==> src/rtl/video_overlay_cfg_sched.sv <==
// Round-robin config-write arbiter into shadow registers, committed to the active overlay set on Vblank rise.
// Config/pulse outputs are registered (1 clk after the qualified edge); writes stall for the commit cycle only.
module video_overlay_cfg_sched #(
  parameter int NUM_REQ = 2,
  parameter int DW      = 12,
  parameter int RST_CX  = 960,
  parameter int RST_CY  = 540,
  parameter int RST_RO  = 300,
  parameter int RST_RI  = 150
) (
  input  logic                  clk_i,
  input  logic                  rst_i,
  input  logic                  cen_i,
  input  logic [1:0]            vh_blank_i,
  input  logic [NUM_REQ-1:0]    req_valid_i,
  input  logic [2*NUM_REQ-1:0]  req_addr_i,
  input  logic [DW*NUM_REQ-1:0] req_data_i,
  output logic [NUM_REQ-1:0]    req_ready_o,
  output logic [DW-1:0]         center_x_o,
  output logic [DW-1:0]         center_y_o,
  output logic [DW-1:0]         r_outer_o,
  output logic [DW-1:0]         r_inner_o,
  output logic [15:0]           frame_cnt_o,
  output logic                  cfg_update_o,
  output logic                  cfg_err_o
);

  localparam int PW = (NUM_REQ > 1) ? $clog2(NUM_REQ) : 1;

  logic              vb_d;
  logic              v_r;
  logic [PW-1:0]     rr_ptr;
  logic [PW-1:0]     gnt_idx;
  logic [PW-1:0]     rr_next;
  logic              gnt_found;
  logic [NUM_REQ-1:0] gnt_oh;
  logic [1:0]        sel_addr;
  logic [DW-1:0]     sel_data;
  logic              xfer;
  logic              commit_ok;
  logic [DW-1:0]     shadow [4];
  logic [DW-1:0]     active [4];
  logic              dirty;

  assign v_r = cen_i & vh_blank_i[1] & ~vb_d;

  // Rotating priority: offset k from rr_ptr is checked before offset k+1.
  always_comb begin
    gnt_found = 1'b0;
    gnt_idx   = '0;
    gnt_oh    = '0;
    sel_addr  = '0;
    sel_data  = '0;
    for (int k = 0; k < NUM_REQ; k++) begin
      for (int g = 0; g < NUM_REQ; g++) begin
        if (!gnt_found && req_valid_i[g] && (((int'(rr_ptr) + k) % NUM_REQ) == g)) begin
          gnt_found = 1'b1;
          gnt_idx   = PW'(g);
          gnt_oh[g] = 1'b1;
          sel_addr  = req_addr_i[2*g +: 2];
          sel_data  = req_data_i[DW*g +: DW];
        end
      end
    end
  end

  // Reset also drops ready so a requester never sees an accept that reset discards.
  assign xfer        = gnt_found & cen_i & ~v_r & ~rst_i;
  assign req_ready_o = xfer ? gnt_oh : '0;
  assign rr_next     = (gnt_idx == PW'(NUM_REQ - 1)) ? '0 : gnt_idx + PW'(1);
  assign commit_ok   = shadow[3] < shadow[2];

  always_ff @(posedge clk_i) begin
    if (rst_i) begin
      shadow[0]    <= DW'(RST_CX);
      shadow[1]    <= DW'(RST_CY);
      shadow[2]    <= DW'(RST_RO);
      shadow[3]    <= DW'(RST_RI);
      active[0]    <= DW'(RST_CX);
      active[1]    <= DW'(RST_CY);
      active[2]    <= DW'(RST_RO);
      active[3]    <= DW'(RST_RI);
      dirty        <= 1'b0;
      rr_ptr       <= '0;
      vb_d         <= 1'b0;
      frame_cnt_o  <= '0;
      cfg_update_o <= 1'b0;
      cfg_err_o    <= 1'b0;
    end else begin
      // Pulses are refreshed every clk so they stay exactly one clk wide.
      cfg_update_o <= v_r & dirty & commit_ok;
      cfg_err_o    <= v_r & dirty & ~commit_ok;
      if (cen_i) vb_d <= vh_blank_i[1];
      if (xfer) begin
        shadow[sel_addr] <= sel_data;
        dirty            <= 1'b1;
        rr_ptr           <= rr_next;
      end
      if (v_r) begin
        frame_cnt_o <= frame_cnt_o + 16'd1;
        dirty       <= 1'b0;
        if (dirty) begin
          for (int i = 0; i < 4; i++) begin
            if (commit_ok) active[i] <= shadow[i];
            else           shadow[i] <= active[i];
          end
        end
      end
    end
  end

  assign center_x_o = active[0];
  assign center_y_o = active[1];
  assign r_outer_o  = active[2];
  assign r_inner_o  = active[3];

endmodule

==> config.mk <==
export PLATFORM = asap7
export DESIGN_NAME = video_overlay_cfg_sched
export DESIGN_NICKNAME = d
export VERILOG_FILES = /design/src/rtl/video_overlay_cfg_sched.sv
export SDC_FILE = /design/constraint.sdc
export NUM_CORES = 1
export LEC_CHECK = 0
export ABC_CLOCK_PERIOD_IN_PS = 550
export BUFFER_PORTS_ARGS = -buffer_cell BUFx2_ASAP7_75t_R
export CAP_MARGIN = 30
export CORE_MARGIN = 1.5
export CORE_UTILIZATION = 30
export CORNER = TC
export CTS_BUF_LIST = BUFx8_ASAP7_75t_R
export DETAILED_ROUTE_END_ITERATION = 8
export HOLD_SLACK_MARGIN = 3.0
export PLACE_DENSITY = 0.51
export SLEW_MARGIN = 20
export SYNTH_ARGS = -nofsm -noshare
export SYNTH_HDL_FRONTEND = slang
export SYNTH_SLANG_ARGS = --single-unit
==> constraint.sdc <==
# times in ps, capacitances in fF
create_clock -name clk_i -period 550 [get_ports clk_i]
set_input_delay 110 -clock clk_i [delete_from_list [all_inputs] [get_ports clk_i]]
set_output_delay 110 -clock clk_i [all_outputs]
set_load 3 [all_outputs]
==> impl_metrics.ini <==
[sta]
setup_viol = 0
period_share_pct = 75.5
tightestPinTransition_ps = 192
finalHoldViolCount = 0
fin_worst_skew_ps = 7.09
slew_violations = 0
worst_slack_ps = 135
rsz0062_at_grt = no
fmax_ghz = 2.41
post-route-min-period_ps = 415
slew_headroom_pct = 39.9
timing.setup.tns_ps = 0

[cts]
cts_buffers = 17
htreeDepth = 4
cts_hold_buf = 0
clk_latency_ps = 66
postCtsSetupBuffers = 0
clock_path_buffers = 2
cts-resized-gates = 0
root_buffer = BUFx8
clock-sinks = 117
cts_tree = built
clk_pin_slew_ps = 17

[routing]
vias_per_cell = 7.36
wl_m3_um = 859
route.detailed.drc = 0
dr.pass1.iters = 4
ant_nets = 0
drtIter0Drc = 142
m2_length_um = 779
wl_m4_um = 184
vias = 5446
avgRoutedWirePerCell_um = 2.54
wl_mm = 1.88

[yosys]
synth_xor_area_share_pct = 2.58
netlist.area_leader.share_pct = 45.7
synthesis.instances = 518
synthFlopType = DFFHQNx1
ys_warn_count = 1
avgSynthCellArea_um2 = 0.144
syn_area_um2 = 74.7
synth-adder-area-share_pct = 0
synth_comb_area_leader = compound AO/OA/AOI/OAI gates
yosysUniqueCellTypes = 38
synth-seq-cells = 117
synth_compound_area_share_pct = 30.2
yosysSeqAreaShare_pct = 45.7
async_flop_share_pct = 0
synth-simple-area-share_pct = 11.4
synth_nets = 553
yosysTopAreaCell = DFFHQNx1
ys_top_cells_by_area = DFFHQNx1 (46%), AO222x2 (7.7%), INVx1 (6.4%), AO22x1 (5.4%), AOI22x1 (4.1%)

[place]
io_buffer_count = 101
pre_cts_ws_ps = 111
placed_area_um2 = 83.1
hpwlAfterDp_mm = 1.34
place_congestion = 0.561

[grt]
grt_pass1_vias = 5042
grt_pass1_wl_mm = 2.80
grt_max_degree = 46
overflow = 0
track_usage_pct = 6.47

[die]
start_util_pct = 30.3
dieArea_um2 = 353
placementRows = 58
pin_count = 103
die_w_um = 18.8
fp.coreArea_um2 = 247
fp.dieH_um = 18.8

[setup_path]
slowest_delay_ps = 92
worstPathMaxFanout = 41
r2r_slack_ps = 135
cp.arrival_ps = 469
path_cells = XNOR2x2 -> AND4x2 -> AND5x2 -> AND2x2 -> OA31x2 -> BUFx3 -> AOI22x1
cp_num_buf_inv = 1
worstSetupPathType = reg -> reg
worst_r2r_path_depth = 7
cp-end-kind = flip-flop
slowest_stage = OA31x2
crit_cells = 7
startpoint_type = flip-flop
cp.required_ps = 604
path_delay_family = simple AND/OR/NAND/NOR gates

[pwr]
switching_power_uw = 151
combPwrFrac_pct = 7.7
internal-power_uw = 397
clkPwrFrac_pct = 44.1
peakVddDrop_uv = 1810
power.density_nw_per_um2 = 6200
switching_share_pct = 27.6
seqPwrFrac_pct = 48.2
leakagePower_nw = 79.1

[layout]
most-common-layout-cells = DFFHQNx1 (117), INVx1 (110), BUFx2 (101)
fin_nets = 646
layout_commonest_cell = DFFHQNx1
area_delta_synth_final_pct = 18.3
n_fill_cell = 1208
antennaDiodeCount = 0
finalInstanceArea_um2 = 88.4
drive_gt1_share_pct = 37.5

[worst_hold_path]
hold_path_depth = 1
min-delay-path-class = reg -> reg

[job]
max_cap_violations = 0

[outcome]
status = complete, no violations
==> layer usage <==
layer  share of wire (%)  vias to the layer above  track usage (%)
M1                     -                     2056                -
M2                    42                     3020             14.8
M3                    46                      309             12.3
M4                   9.8                       61             2.74
M5                   2.9                        0             1.81
M6                     0                        0                0
M7                     0                        -                0
==> power by group through the flow <==
stage	registers [mW]	logic (mW)	clock network, mW
CTS	0.264	0.0422	0.244
global route	0.264	0.0443	0.254
global placement	0.273	0.0418	0
finish	0.264	0.0422	0.242
floorplan	0.272	0.0330	0
detailed placement	0.273	0.0421	0
==> per-stage QoR <==
step           total power, mW  utilization, %  hold slack (ps)  std cells
5_1_grt                  0.562            35.8             54.4        740
6_report                 0.548            35.8             52.5        740
3_5_place_dp             0.315            33.7             52.7        708
3_3_place_gp             0.315            33.7             51.9        708
4_1_cts                  0.551            35.8             52.7        740
2_1_floorplan            0.305               -             50.7        518
==> worst paths after layout <==
path,from,to
worst max-delay path,shadow[2][8],active[1][3]
worst min-delay path,shadow[0][9],active[0][9]
worst max register to register,shadow[2][8],active[1][3]
worst min register to register,shadow[0][9],active[0][9]
==> worst register-to-register path, stage by stage, from the launching register on <==
cell and delay (ps):
DFFHQNx1 67, XNOR2x2 37, AND4x2 47, AND5x2 45, AND2x2 30, OA31x2 92
BUFx3 68, AOI22x1 18
==> sequential cells by signal (all words and copies together), names as in the netlist <==
name,flops
cfg_update_o,1
dirty,1
rr_ptr,1
vb_d,1
cfg_err_o,1
frame_cnt_o,16
shadow,48
active,48
==> cell families (layout without fill, tap and decap cells) <==
group,count (synthesis),after routing
buffers and inverters,142,248
AO/OA/AOI/OAI,156,156
XOR/XNOR,12,12
flip-flops,117,117
AND/OR/NAND/NOR,91,91
==> area by class of cell <==
cell class                      count  area, um2  area share (%)
Tap cell                          116       3.38            3.83
Clock inverter                     15       2.33            2.64
Timing Repair Buffer              105       7.71            8.72
Inverter                          111       4.87            5.51
Clock buffer                       17       2.97            3.36
Sequential cell                   117       34.1            38.6
Multi-Input combinational cell    259       33.0            37.4
==> synth_stat cells, types with 11 or more instances <==
library cell  instances
AOI221x1             13
INVx1               110
NAND2x1              13
OR3x1                11
AO32x1               20
AO22x1               31
BUFx2                21
DFFHQNx1            117
AOI22x1              21
AND3x1               14
XNOR2x2              12
AND2x2               23
AO222x2              33
Note: power is estimated with default switching activity, not from simulation.
